**src/rtl/alu_op_sequencer.sv**
```systemverilog
// alu_op_sequencer: steps an 8-bit ALU through a small on-chip program.
// Each executed entry presents {opcode, immediate, accumulator} to the ALU,
// waits ALU_LAT cycles, then captures the ALU result into the accumulator,
// which becomes operand B of the next entry.
//
// Optional feature macro: ALU_SEQ_REPEAT_EN (adds i_repeat, reruns the program
// i_repeat extra times with the accumulator carried over).
//
// Ports:
//   clk, rst_n          clock (rising edge), synchronous reset (active-high)
//   ena                 global enable; 0 freezes FSM, counters, accumulator
//   i_wr_en/addr/data   program write port ({opcode[2:0], imm[7:0]}), IDLE only
//   i_len               entries to run (clamped to DEPTH), latched at start
//   i_acc_init          accumulator value loaded at start
//   i_start             run request (ignored while busy)
//   i_repeat            extra passes (ALU_SEQ_REPEAT_EN only)
//   i_result            ALU result
//   o_instruction       ALU opcode, upper 5 bits zero
//   o_data_0 / o_data_1 ALU operands A (immediate) / B (accumulator)
//   o_acc, o_pc         accumulator, in-pass entry index
//   o_busy, o_done      not-idle flag, one-cycle completion pulse
//   o_halted            last run ended on HALT, sticky until next start
`timescale 1ns/1ps

module alu_op_sequencer #(
    parameter int unsigned DEPTH   = 8,
    parameter int unsigned ADDR_W  = 3,
    parameter int unsigned ALU_LAT = 0
) (
    input  logic              clk,
    input  logic              rst_n,
    input  logic              ena,
    input  logic              i_wr_en,
    input  logic [ADDR_W-1:0] i_wr_addr,
    input  logic [10:0]       i_wr_data,
    input  logic [ADDR_W:0]   i_len,
    input  logic [7:0]        i_acc_init,
    input  logic              i_start,
`ifdef ALU_SEQ_REPEAT_EN
    input  logic [3:0]        i_repeat,
`endif
    input  logic [7:0]        i_result,
    output logic [7:0]        o_instruction,
    output logic [7:0]        o_data_0,
    output logic [7:0]        o_data_1,
    output logic [7:0]        o_acc,
    output logic [ADDR_W:0]   o_pc,
    output logic              o_busy,
    output logic              o_done,
    output logic              o_halted
);

    localparam logic [2:0] OP_NOP  = 3'b110;
    localparam logic [2:0] OP_HALT = 3'b111;

    localparam int unsigned CNT_W = (ALU_LAT > 1) ? $clog2(ALU_LAT) : 1;
    // WAIT lasts ALU_LAT cycles: the counter runs from ALU_LAT-1 down to 0.
    localparam logic [CNT_W-1:0] WAIT_LOAD = CNT_W'((ALU_LAT > 0) ? ALU_LAT - 1 : 0);
    localparam logic [ADDR_W:0]  DEPTH_LEN = (ADDR_W + 1)'(DEPTH);

    typedef enum logic [2:0] {
        StIdle,
        StFetch,
        StIssue,
        StWait,
        StCapture,
        StDone
    } state_e;

    state_e           state_q;
    logic [10:0]      mem_q [DEPTH];
    logic [ADDR_W:0]  pc_q;
    logic [ADDR_W:0]  len_q;
    logic [7:0]       acc_q;
    logic [7:0]       instr_q;
    logic [7:0]       data0_q;
    logic [7:0]       data1_q;
    logic             done_q;
    logic             halted_q;
    logic [CNT_W-1:0] wait_cnt_q;
`ifdef ALU_SEQ_REPEAT_EN
    logic [3:0]       rep_q;
`endif

    logic [10:0]      entry;
    logic [2:0]       entry_op;
    logic [ADDR_W:0]  len_clamped;

    assign entry       = mem_q[pc_q[ADDR_W-1:0]];
    assign entry_op    = entry[10:8];
    assign len_clamped = (i_len > DEPTH_LEN) ? DEPTH_LEN : i_len;

    // Program memory has no reset; writes land only while idle, independent of ena,
    // so a write issued together with start is seen by the first FETCH.
    always_ff @(posedge clk) begin
        if (i_wr_en && (state_q == StIdle)) begin
            mem_q[i_wr_addr] <= i_wr_data;
        end
    end

    always_ff @(posedge clk) begin
        if (rst_n) begin
            state_q    <= StIdle;
            pc_q       <= '0;
            len_q      <= '0;
            acc_q      <= '0;
            instr_q    <= '0;
            data0_q    <= '0;
            data1_q    <= '0;
            done_q     <= 1'b0;
            halted_q   <= 1'b0;
            wait_cnt_q <= '0;
`ifdef ALU_SEQ_REPEAT_EN
            rep_q      <= '0;
`endif
        end else if (ena) begin
            done_q <= 1'b0;
            case (state_q)
                StIdle: begin
                    if (i_start) begin
                        acc_q    <= i_acc_init;
                        pc_q     <= '0;
                        len_q    <= len_clamped;
                        halted_q <= 1'b0;
`ifdef ALU_SEQ_REPEAT_EN
                        rep_q    <= i_repeat;
`endif
                        state_q  <= StFetch;
                    end
                end
                StFetch: begin
                    if (pc_q == len_q) begin
`ifdef ALU_SEQ_REPEAT_EN
                        if (rep_q != 4'd0) begin
                            rep_q <= rep_q - 4'd1;
                            pc_q  <= '0;
                        end else begin
                            state_q <= StDone;
                        end
`else
                        state_q <= StDone;
`endif
                    end else if (entry_op == OP_NOP) begin
                        pc_q <= pc_q + 1'b1;
                    end else if (entry_op == OP_HALT) begin
                        halted_q <= 1'b1;
                        state_q  <= StDone;
                    end else begin
                        instr_q <= {5'b0, entry_op};
                        data0_q <= entry[7:0];
                        data1_q <= acc_q;
                        state_q <= StIssue;
                    end
                end
                StIssue: begin
                    if (ALU_LAT == 0) begin
                        state_q <= StCapture;
                    end else begin
                        wait_cnt_q <= WAIT_LOAD;
                        state_q    <= StWait;
                    end
                end
                StWait: begin
                    if (wait_cnt_q == '0) begin
                        state_q <= StCapture;
                    end else begin
                        wait_cnt_q <= wait_cnt_q - 1'b1;
                    end
                end
                StCapture: begin
                    acc_q   <= i_result;
                    pc_q    <= pc_q + 1'b1;
                    state_q <= StFetch;
                end
                StDone: begin
                    done_q  <= 1'b1;
                    state_q <= StIdle;
                end
                default: state_q <= StIdle;
            endcase
        end
    end

    assign o_instruction = instr_q;
    assign o_data_0      = data0_q;
    assign o_data_1      = data1_q;
    assign o_acc         = acc_q;
    assign o_pc          = pc_q;
    assign o_busy        = (state_q != StIdle);
    assign o_done        = done_q;
    assign o_halted      = halted_q;

endmodule

```
**config.mk**
```make
export PLATFORM = asap7
export DESIGN_NAME = alu_op_sequencer
export DESIGN_NICKNAME = d
export VERILOG_FILES = /design/src/rtl/alu_op_sequencer.sv
export SDC_FILE = /design/constraint.sdc
export NUM_CORES = 1
export LEC_CHECK = 0
export BUFFER_PORTS_ARGS = -buffer_cell BUFx2_ASAP7_75t_R
export CAP_MARGIN = 20
export CORE_MARGIN = 1.5
export CORE_UTILIZATION = 33
export CORNER = TC
export CTS_CLUSTER_SIZE = 12
export DETAILED_ROUTE_END_ITERATION = 7
export GPL_ROUTABILITY_DRIVEN = 0
export SETUP_SLACK_MARGIN = 20.0
export SYNTH_ARGS = -nofsm -noshare
export SYNTH_HDL_FRONTEND = slang
export SYNTH_SLANG_ARGS = --single-unit
```
**constraint.sdc**
```tcl
# times in ps, capacitances in fF
create_clock -name clk -period 565 [get_ports clk]
set_clock_uncertainty 5 [all_clocks]
set_input_delay 28.25 -clock clk [delete_from_list [all_inputs] [get_ports clk]]
set_output_delay 28.25 -clock clk [all_outputs]
set_load 1 [all_outputs]
```
Yosys cells after proc, flatten, opt, wreduce, memory -nomap -nowiden
Memory sizes are Yosys's and may differ from the RTL's. A register that Yosys moved wholly into a read port is not among the register bits.
Cells that the tools add are included.
{"block": "word_totals", "elab_cells": 69, "ram_bits": 88, "memories": 1, "register_bits": 41, "inputBits": 39, "output_inout_bits": 39}
{"memory": "mem_q", "words": 8, "word_bits": 11, "rd": 1, "rd_clocked_by_memory_dff": 1, "wr": 1, "line": "71", "rtl": "logic [10:0] mem_q [DEPTH];"}
{"block": "classes", "n_lt_le_gt_ge": 1, "n_mux": 24, "n_eq_ne": 15, "add_sub_neg": 2, "reduce_logical": 13, "bitwise_logic": 3}
{"operator": "$mux W3", "count": 7}
{"operator": "$mux W4", "count": 4}
{"operator": "$pmux W8 S2", "count": 1}
{"operator": "$pmux W3 S5", "count": 1}
{"operator": "$eq A3 B3 Y1 const B", "count": 4}
{"operator": "$ne A2 B2 Y1 const B", "count": 6}
{"operator": "$pmux W4 S3", "count": 1}
{"operator": "$reduce_and A5 Y1", "count": 2}
{"operator": "$mux W1", "count": 8}
{"operator": "$mux W8", "count": 1}
{"operator": "$eq A3 B2 Y1 const B", "count": 2}
{"operator": "$reduce_and A3 Y1", "count": 2}
{"operator": "$reduce_and A6 Y1", "count": 1}
{"operator": "$reduce_bool A3 Y1", "count": 2}
{"operator": "$add A4 B1 Y4 const B", "count": 1}
{"operator": "$eq A4 B4 Y1", "count": 1}
{"operator": "$gt A4 B4 Y1 const B", "count": 1}
{"operator": "$reduce_and A4 Y1", "count": 1}
{"operator": "$reduce_bool A2 Y1", "count": 2}
{"operator": "$eq A3 B1 Y1 const B", "count": 1}
{"operator": "$logic_not A3 Y1", "count": 1}
{"operator": "$ne A3 B3 Y1 const B", "count": 1}
{"operator": "$not A1 Y1", "count": 3}
{"operator": "$pmux W1 S2", "count": 1}
{"operator": "other kinds (3)", "count": 3}

Depth between registers and ports, before layout
Gate-level depths: netlist of run 1.
{"block": "depth", "ltp_word": 6, "mapped_depth": 10, "mapped_depth_nobuf": 7}

Least setup slack after synthesis of run 1
No wires, ideal clock.
{"block": "synth_timing", "path_type": "register to register", "from": "register with a tool-made name", "to": "register data0_q[2], in the netlist o_data_0[2]", "path_stages_with_launch": 11, "path_buffers": 3, "setup_ps": 20.3, "t_arrival_ps": 317.6, "path_slack_ps": 222.1, "t_required_ps": 539.7, "period_less_slack_ps": 342.9, "path_cell_list": "DFFHQNx1 -> BUFx6f -> BUFx12f -> AND2x4 -> AO21x1 -> OA211x2 -> OR4x2 -> AND3x2 -> BUFx6f -> OA211x2 -> AOI211x1"}
{"element": "to (signal assigned)", "line": "150", "rtl": "data0_q <= entry[7:0];"}
{"element": "to (decl)", "line": "76", "rtl": "logic [7:0] data0_q;"}

==> results of run 1 <==
==> cells in the mapped netlist (2+ instances only) <==
| cell | count |
|---|---|
| OAI22x1 | 2 |
| XOR2x2 | 4 |
| AND4x1 | 2 |
| NOR2x1 | 76 |
| OR2x2 | 5 |
| NAND2x1 | 50 |
| OAI21x1 | 2 |
| OR3x1 | 5 |
| DFFHQNx1 | 131 |
| AOI211x1 | 11 |
| AO211x2 | 4 |
| AO21x1 | 141 |
| OA21x2 | 37 |
| OR4x1 | 4 |
| BUFx6f | 4 |
| AO32x1 | 3 |
| BUFx2 | 43 |
| INVx1 | 46 |
| OA211x2 | 31 |
| AND3x1 | 12 |
| AND2x2 | 63 |
==> tightest hold or removal path: stages <==
cell      delay (ps)
BUFx2             15
AND3x1            42
AOI211x1          18
==> metrics by stage <==
stage | hold WS (ps) | power (uW)
2_1_floorplan | 31.45 | 630.5
3_3_place_gp | 53.29 | 655.8
3_5_place_dp | 53.93 | 655.6
4_1_cts | 1.107 | 949.0
5_1_grt | 1.949 | 973.7
6_report | 5.069 | 943.6
==> cell families (layout without fill, tap and decap cells) <==
logic type             Yosys count  in the layout  synth area share [%]
flip-flops                     131            131                 43.16
other                            1              5               0.04942
AND/OR/NAND/NOR                222            222                 22.47
buffers and inverters           96            198                 6.952
AO/OA/AOI/OAI                  232            232                 26.64
XOR/XNOR                         4              4                0.7249
==> power breakdown <==
part           switching [uW]  internal (uW)  total [uW]  leakage [uW]
clock                     111            180         291       0.00766
combinational            83.8            141         225        0.0508
sequential               44.0            384         428        0.0296
==> metal layers <==
| metal | up-vias | routed length, microns | track usage (%) |
|---|---|---|---|
| M7 | - | 0 | 0 |
| M6 | 0 | 0 | 0 |
| M5 | 0 | 41 | 1.573 |
| M4 | 43 | 144 | 1.852 |
| M3 | 250 | 764 | 10.52 |
| M2 | 3258 | 868 | 15.66 |
| M1 | 2472 | - | - |
==> cell usage in the layout (no fill, tap or decap) <==
| cell type | instances |
|---|---|
| INVx3 | 3 |
| AND2x4 | 1 |
| INVx1 | 46 |
| NOR2x1 | 76 |
| AO211x2 | 4 |
| DFFHQNx1 | 131 |
| BUFx3 | 4 |
| BUFx2 | 117 |
| AND4x1 | 2 |
| AOI21x1 | 1 |
| AO21x1 | 141 |
| OR4x1 | 4 |
| BUFx4f | 4 |
| OAI21x1 | 2 |
| AND3x1 | 12 |
| NAND2x1 | 50 |
| TIELOx1 | 5 |
| AND3x2 | 1 |
| NAND3x1 | 1 |
| AO32x1 | 3 |
| OAI22x1 | 2 |
| OA21x2 | 37 |
| OR3x1 | 5 |
| OA211x2 | 31 |
| OR2x2 | 5 |
| XOR2x2 | 4 |
| AOI211x1 | 11 |
| OR4x2 | 1 |
| NAND3x2 | 1 |
| AND2x2 | 63 |
| INVx5 | 2 |
| BUFx4 | 1 |
| BUFx10 | 21 |
==> cell type report <==
class | count | area (sq um)
tie cells | 5 | 0.2187
inverters | 47 | 2.085
flip-flops and latches | 131 | 38.20
well taps | 120 | 3.499
fillers | 1296 | 162.9
multi-input cells | 458 | 44.10
repair buffers | 119 | 8.733
clock inverters | 4 | 0.3499
clock buffers | 28 | 5.001
==> sequential cells by signal, indices dropped and copies added, names as in the netlist, named ones only <==
| register | count |
|---|---|
| len_q | 4 |
| o_data_1 | 8 |
| o_acc | 8 |
| o_data_0 | 8 |
| state_q | 3 |
| o_halted | 1 |
| mem_q | 88 |
| o_pc | 4 |
| o_instruction | 3 |
| o_done | 1 |
==> repair_timing <==
action,4_1_cts,5_1_grt
endpoints found under the hold margin,115,2
setup endpoints to repair,0,0
hold buffers,42,1
resized for setup,0,0
==> path summary, 6_finish.rpt <==
kind | from | end | slack (ps) | cells past startpoint
worst min-delay path | i_start | o_halted$_SDFFE_PP0P_ | 5 | 3
worst min register to register | o_data_0[3]$_SDFFE_PP0P_ | o_data_0[3]$_SDFFE_PP0P_ | 54 | 1
worst max register to register | flop | o_data_1[5]$_SDFFE_PP0P_ | 130 | 8
worst max-delay path | flop | o_data_1[5]$_SDFFE_PP0P_ | 130 | 8
==> out/results.ini, run 1 <==
[setup_path]
cp.arrival_ps=504
crit_family=simple AND/OR/NAND/NOR gates
start_kind=flop
crit_fanout=43
cp.required_ps=634
max_stage_delay_ps=74
critPathKind=flop to flop
path_buf_inv=1
crit_path_end_kind=flop
crit_top_cell=OA211x2
slowest_stage=NAND3x2
cp_cell_sequence=BUFx3 -> AND2x2 -> AO211x2 -> OA211x2 -> OR4x2 -> NAND3x2 -> NAND2x1 -> OA211x2

[die]
dieHeight_microns=19.38
rows=60
core-area_sq_um=265.1
dieArea_sq_um=375.4
io_pins=78
fp.dieW_microns=19.38
start_util_pct=33.39

[global_routing]
gr-total-overflow=0
grt_pass1_vias=5539
grt_usage_pct=6.007
grt_pass1_wl_microns=2858
grt_start_max_net_pins=45

[sta]
hold_viol=0
worst_pin_slew_ps=227.2
slew_violations=0
min_period_ps=434.9
period_share_pct=76.98
relSlewSlack_pct=29.01
setup_tns_ps=0
fmaxAchievable_ghz=2.299
grt_setup_unrepaired=false
timing.final.ws_setup_ps=130.1
setup_viol=0

[yosys]
synth-seq-area-share_pct=43.16
synthFlopType=DFFHQNx1
synthTopCellsByArea=DFFHQNx1 (43%), AO21x1 (14%), NOR2x1 (7.5%), AND2x2 (6.2%), NAND2x1 (4.9%)
synth.largest_area_cell=DFFHQNx1
yosys_warnings=1
syn_area_per_cell_sq_um=0.1290
ys_ff_latch=131
syn_inst=686
ys_types=31
synth.top_cell.area_share_pct=43.16
netlist_area_sq_um=88.50
ys_async_sr_fraction_pct=0

[clocking]
cts_tree=built
cts_setup_buffers=0
cts_max_path_buffers=2
clkLatencyLatePin_ps=84
clkSlewWorstSetupHoldPaths_ps=15
cts_root_buffer=BUFx4
cts_inserted_buffers=17
ctsHtreeMaxLevel=4
clock_sinks=131

[pwr]
p_per_area_mw_per_mm2=9234
leakagePower_uw=0.08815
peakVddDrop_v=0.003155

[worst_hold_path]
hold_path.class=input pin to flop

[drt]
drt_iter0_drc=101
drc=0
drtPass1Iterations=4
wirelength_microns=1819
vias_per_cell=6.604
routedWlPerCell_microns=1.995
ant_nets=0
vias=6023

[place]
pre_cts_ws_ps=127.8
dpl-instance-area_sq_um=93.71
dp.cells=837
port_buffers=72
hpwl_microns=1180

[job]
drv_cap=0

[finish]
post-route-cell-area_sq_um=102.2
antenna_cells=0
layout-drive-gt1-share_pct=37.88
final_cells=912
area_delta_synth_final_pct=15.47
fin_nets=818
final_util_pct=38.55

[run_status]
status=finished clean

Power figures use the tool's default switching activity.
==> run 2: changes to the inputs <==
Clock period 565 ps to 380 ps, I/O delays scaled along.
==> run 2 against run 1 <==
  * Design area rose by 5.4%
  * Maximum frequency up 25%
  * First-iteration DRC count up 52%
  * Critical path depth is the same
  * Register-to-register slack got worse by 98 ps
  * Core utilization up 2.1 points
  * Die area did not move
==> out/results.ini, run 2 (synthesis gave the netlist of run 1 again) <==
[clocking]
cts_inserted_buffers=17
clkSlewWorstSetupHoldPaths_ps=16
clock_sinks=131
cts_root_buffer=BUFx4
cts_max_path_buffers=2
cts_tree=built
clkLatencyLatePin_ps=85
ctsHtreeMaxLevel=4

[sta]
hold_viol=0
grt_setup_unrepaired=false
min_period_ps=347.8
worst_pin_slew_ps=155.9
setup_tns_ps=0
period_share_pct=91.53
whs_ps=9.323
setup_viol=0
relSlewSlack_pct=51.28
slew_violations=0
timing.final.ws_setup_ps=32.20
fmaxAchievable_ghz=2.875

[worst_hold_path]
hold_path.class=input pin to flop

[setup_path]
path_buf_inv=1
critPathKind=flop to flop
cp.arrival_ps=409
max_stage_delay_ps=64
crit_family=simple AND/OR/NAND/NOR gates
crit_path_end_kind=flop
cp_cell_sequence=BUFx6f -> AND2x2 -> AO211x2 -> OA211x2 -> OR4x2 -> AND3x4 -> OA211x2 -> AOI211x1
slowest_stage=OR4x2
crit_fanout=14
cp.required_ps=441
start_kind=flop
crit_top_cell=OA211x2
r2r_slack_ps=32

[finish]
antenna_cells=0
layout_commonest_cell=BUFx2
layout-drive-gt1-share_pct=42.19
post-route-cell-area_sq_um=107.7
regMostFlops=mem_q
layout_common_cells=BUFx2 (158), AO21x1 (141), DFFHQNx1 (131), NOR2x1 (76), AND2x2 (63)
final_cells=971
fin_nets=878
largest_reg_flops=88
area_delta_synth_final_pct=21.68

[place]
port_buffers=72
dp.cells=853
pre_cts_ws_ps=25.11
hpwl_microns=1240
dpl-instance-area_sq_um=95.16

[die]
io_pins=78
fp.dieW_microns=19.38
dieArea_sq_um=375.4
start_util_pct=33.39
rows=60
core-area_sq_um=265.1
dieHeight_microns=19.38

[run_status]
status=finished clean

[pwr]
p_per_area_mw_per_mm2=13440
peakVddDrop_v=0.005655
leakagePower_uw=0.09547

[global_routing]
grt_pass1_vias=5640
grt_start_max_net_pins=33
grt_pass1_wl_microns=2850
gr-total-overflow=0
grt_usage_pct=5.957

[drt]
vias=6129
drt_iter0_drc=154
dr_wl_m4_microns=167
dr_wl_m3_microns=764
drc=0
routedWlPerCell_microns=1.888
wl_m2_microns=867
vias_per_cell=6.312
ant_nets=0
wirelength_microns=1833
drtPass1Iterations=4

[job]
drv_cap=0

run 2: cell types whose count changed in the layout (fill, tap and decap cells not counted), sizes merged:
cell	previous run	this run
CKINVDC	0	2
INV	51	55
BUF	147	199
AND3	13	14
run 2: routing by layer:
| layer | vias up | part of all wire [%] | GRT usage (%) |
|---|---|---|---|
| M1 | 2594 | - | - |
| M2 | 3245 | 47 | 15.63 |
| M3 | 251 | 42 | 10.06 |
| M4 | 39 | 9.1 | 2.323 |
| M5 | 0 | 1.8 | 1.444 |
| M6 | 0 | 0 | 0 |
| M7 | - | 0 | 0 |
run 2: path summary, 6_finish.rpt:
check	from	to	cells after the start
worst max register to register	flop	o_data_0[3]$_SDFFE_PP0P_	8
worst max-delay path	flop	o_data_0[3]$_SDFFE_PP0P_	8
worst min register to register	o_data_0[7]$_SDFFE_PP0P_	o_data_0[7]$_SDFFE_PP0P_	1
worst min-delay path	rst_n	o_instruction[2]$_SDFFE_PP0P_	5
run 2: power by group:
group	switching, uW	internal (uW)	leakage [uW]
Combinational	134	226	0.0577
Clock	185	266	0.00812
Sequential	65.7	571	0.0296
Total	385	1060	0.0955
run 2: final cells by class:
class | count | area, sq um
Clock buffer | 21 | 4.520
Clock inverter | 10 | 1.443
Fill cell | 1305 | 157.4
Inverter | 47 | 2.100
Multi-Input combinational cell | 459 | 44.31
Sequential cell | 131 | 38.20
Tap cell | 120 | 3.499
Tie cell | 5 | 0.2187
Timing Repair Buffer | 178 | 13.40
run 2: worst register-to-register path, delay by kind of cell, from the launching register on:
| kind | cells | stage delay, ps |
|---|---|---|
| AOI/OAI and AO/OA | 4 | 114 |
| DFF | 1 | 53 |
| buffers and inverters | 1 | 27 |
| and+or+nand+nor | 3 | 132 |
run 2: metrics by stage:
stage | power (uW) | utilization, %
detailed placement | 981.6 | 35.90
floorplan | 937.4 | -
global placement | 980.7 | 35.90
finish | 1447 | 40.63
global route | 1491 | 40.63
CTS | 1452 | 40.49
run 2: repair_timing:
action,4_1_cts,5_1_grt
gates resized for setup,0,4
setup buffers,0,1
endpoints found under the setup margin,0,8
hold endpoints to repair,116,0
hold buffers,85,0
==> run 3: changes to the inputs <==
Settings changed: REMOVE_ABC_BUFFERS set to 1.
==> run 3 against run 2 <==
  * Non-clock buffer count grew 2
  * Clock-buffer cell count grew 5
  * Critical path depth is the same
  * Flip-flop and latch count is the same
  * Sequential power is essentially flat
  * Design area grew 1.3%
  * Largest cell class unchanged
  * Largest power group unchanged
  * Highest routed layer unchanged
==> out/results.ini, run 3 (synthesis gave the netlist of run 1 again) <==
[setup_path]
rr_worst_depth=8
crit_path_end_kind=flop
cp.required_ps=449
timing.rr.end=o_pc[1]$_SDFFE_PP0P_
r2r_slack_ps=23
critPathKind=flop to flop
crit_fanout=36
start_kind=flop
cp.arrival_ps=426
crit_end=o_pc[1]$_SDFFE_PP0P_

[finish]
area_delta_synth_final_pct=23.28
fin_nets=879
regMostFlops=mem_q
layout_common_cells=BUFx2 (159), AO21x1 (141), DFFHQNx1 (131), NOR2x1 (76), AND2x2 (61)
final_cells=973
layout_commonest_cell=BUFx2
layout-drive-gt1-share_pct=42.44
antenna_cells=0
largest_reg_flops=88

[sta]
slew_violations=0
setup_tns_ps=0
hold_viol=0
setup_viol=0
grt_setup_unrepaired=true
fmaxAchievable_ghz=2.803
min_period_ps=356.7
relSlewSlack_pct=49.81
period_share_pct=93.87
worst_pin_slew_ps=160.6

[drt]
vias_per_cell=6.467
wirelength_microns=1922
vias=6292
drc=0
dr_wl_m4_microns=138
routedWlPerCell_microns=1.975
wl_m2_microns=868
dr_wl_m3_microns=870
drtPass1Iterations=3
drt_iter0_drc=119
ant_nets=0

[pwr]
clock_power_share_pct=35.2
p_per_area_mw_per_mm2=14100
comb_power_share_pct=23.5
leakagePower_uw=0.09798
peakVddDrop_v=0.004643
power.internal_uw=1155
power_frac_seq_pct=41.3
p_switching_uw=383.3
power_uw=1538
netSwitchingFraction_pct=24.92

[clocking]
clock_sinks=131
clkLatencyLatePin_ps=84
cts_inserted_buffers=17
ctsHtreeMaxLevel=4
clkSlewWorstSetupHoldPaths_ps=15
cts_tree=built
cts_root_buffer=BUFx4
cts_max_path_buffers=2

[job]
drv_cap=0

[die]
io_pins=78
dieHeight_microns=19.38
fp.dieW_microns=19.38
rows=60
start_util_pct=33.39
core-area_sq_um=265.1
dieArea_sq_um=375.4

[global_routing]
gr-total-overflow=0
grt_pass1_wl_microns=2957
grt_pass1_vias=5731
grt_usage_pct=6.250
grt_start_max_net_pins=37

[place]
hpwl_microns=1187
port_buffers=72
dp.cells=853

[run_status]
status=finished clean

[worst_hold_path]
hold_path.class=input pin to flop

[run 3: worst min-delay path by stage]
| stage | startpoint | to | slack, ps | cells after the start |
|---|---|---|---|---|
| floorplan | rst_n | o_data_0[0]$_SDFFE_PP0P_ | 10 | 1 |
| global placement | i_wr_data[0] | mem_q[7][0]$_DFFE_PP_ | 52 | 2 |
| detailed placement | i_wr_data[1] | mem_q[5][1]$_DFFE_PP_ | 52 | 2 |
| CTS | rst_n | o_pc[3]$_SDFFE_PP0P_ | 7 | 6 |
| global route | rst_n | o_pc[3]$_SDFFE_PP0P_ | 6 | 6 |
| finish | rst_n | o_pc[3]$_SDFFE_PP0P_ | 7 | 6 |
[run 3: what timing repair did]
item	in CTS	in global routing
endpoints found under the setup margin	3	22
cloned	1	0
resized for setup	0	9
hold buffers	86	0
setup buffers	0	1
endpoints found under the hold margin	116	0
pin swaps	0	2
[run 3: through the flow]
step                worst slack, ps  instance area, sq um  hold WS [ps]  util [%]
detailed placement            25.05                 95.16         51.73     35.90
global route                  16.97                 109.1         5.858     41.16
floorplan                    -124.2                 84.61         9.693         -
global placement              27.33                 95.16         51.63     35.90
CTS                           20.55                 108.7         7.353     41.02
finish                        23.28                 109.1         7.417     41.16
[run 3: metal layers]
layer	global-route usage, %	share of wire [%]	vias to the layer above
M1	-	-	2594
M2	15.58	45	3405
M3	11.78	45	250
M4	1.632	7.2	43
M5	1.605	2.3	0
M6	0	0	0
M7	0	0	-
[run 3: worst max-delay path, stage by stage, from the launching register on]
cell and delay, ps:
DFFHQNx1 67, BUFx4 58, AND2x2 34, AO21x1 18
OAI22x1 20, OR4x1 43, OA21x2 32, AO21x1 23
AO32x1 36
[run 3: cell type report]
class	count	area (sq um)
Fill cell	1333	156.0
Multi-Input combinational cell	458	44.22
Sequential cell	131	38.20
Timing Repair Buffer	180	13.65
Clock buffer	26	6.138
Tap cell	120	3.499
Inverter	47	2.100
Clock inverter	6	1.079
Tie cell	5	0.2187
[run 3: power groups by stage]
stage               Sequential, uW  Combinational [uW]  Clock (uW)
finish                         635                 362         541
global placement               648                 329           0
detailed placement             648                 330           0
floorplan                      642                 286           0
global route                   640                 381         559
CTS                            635                 358         545
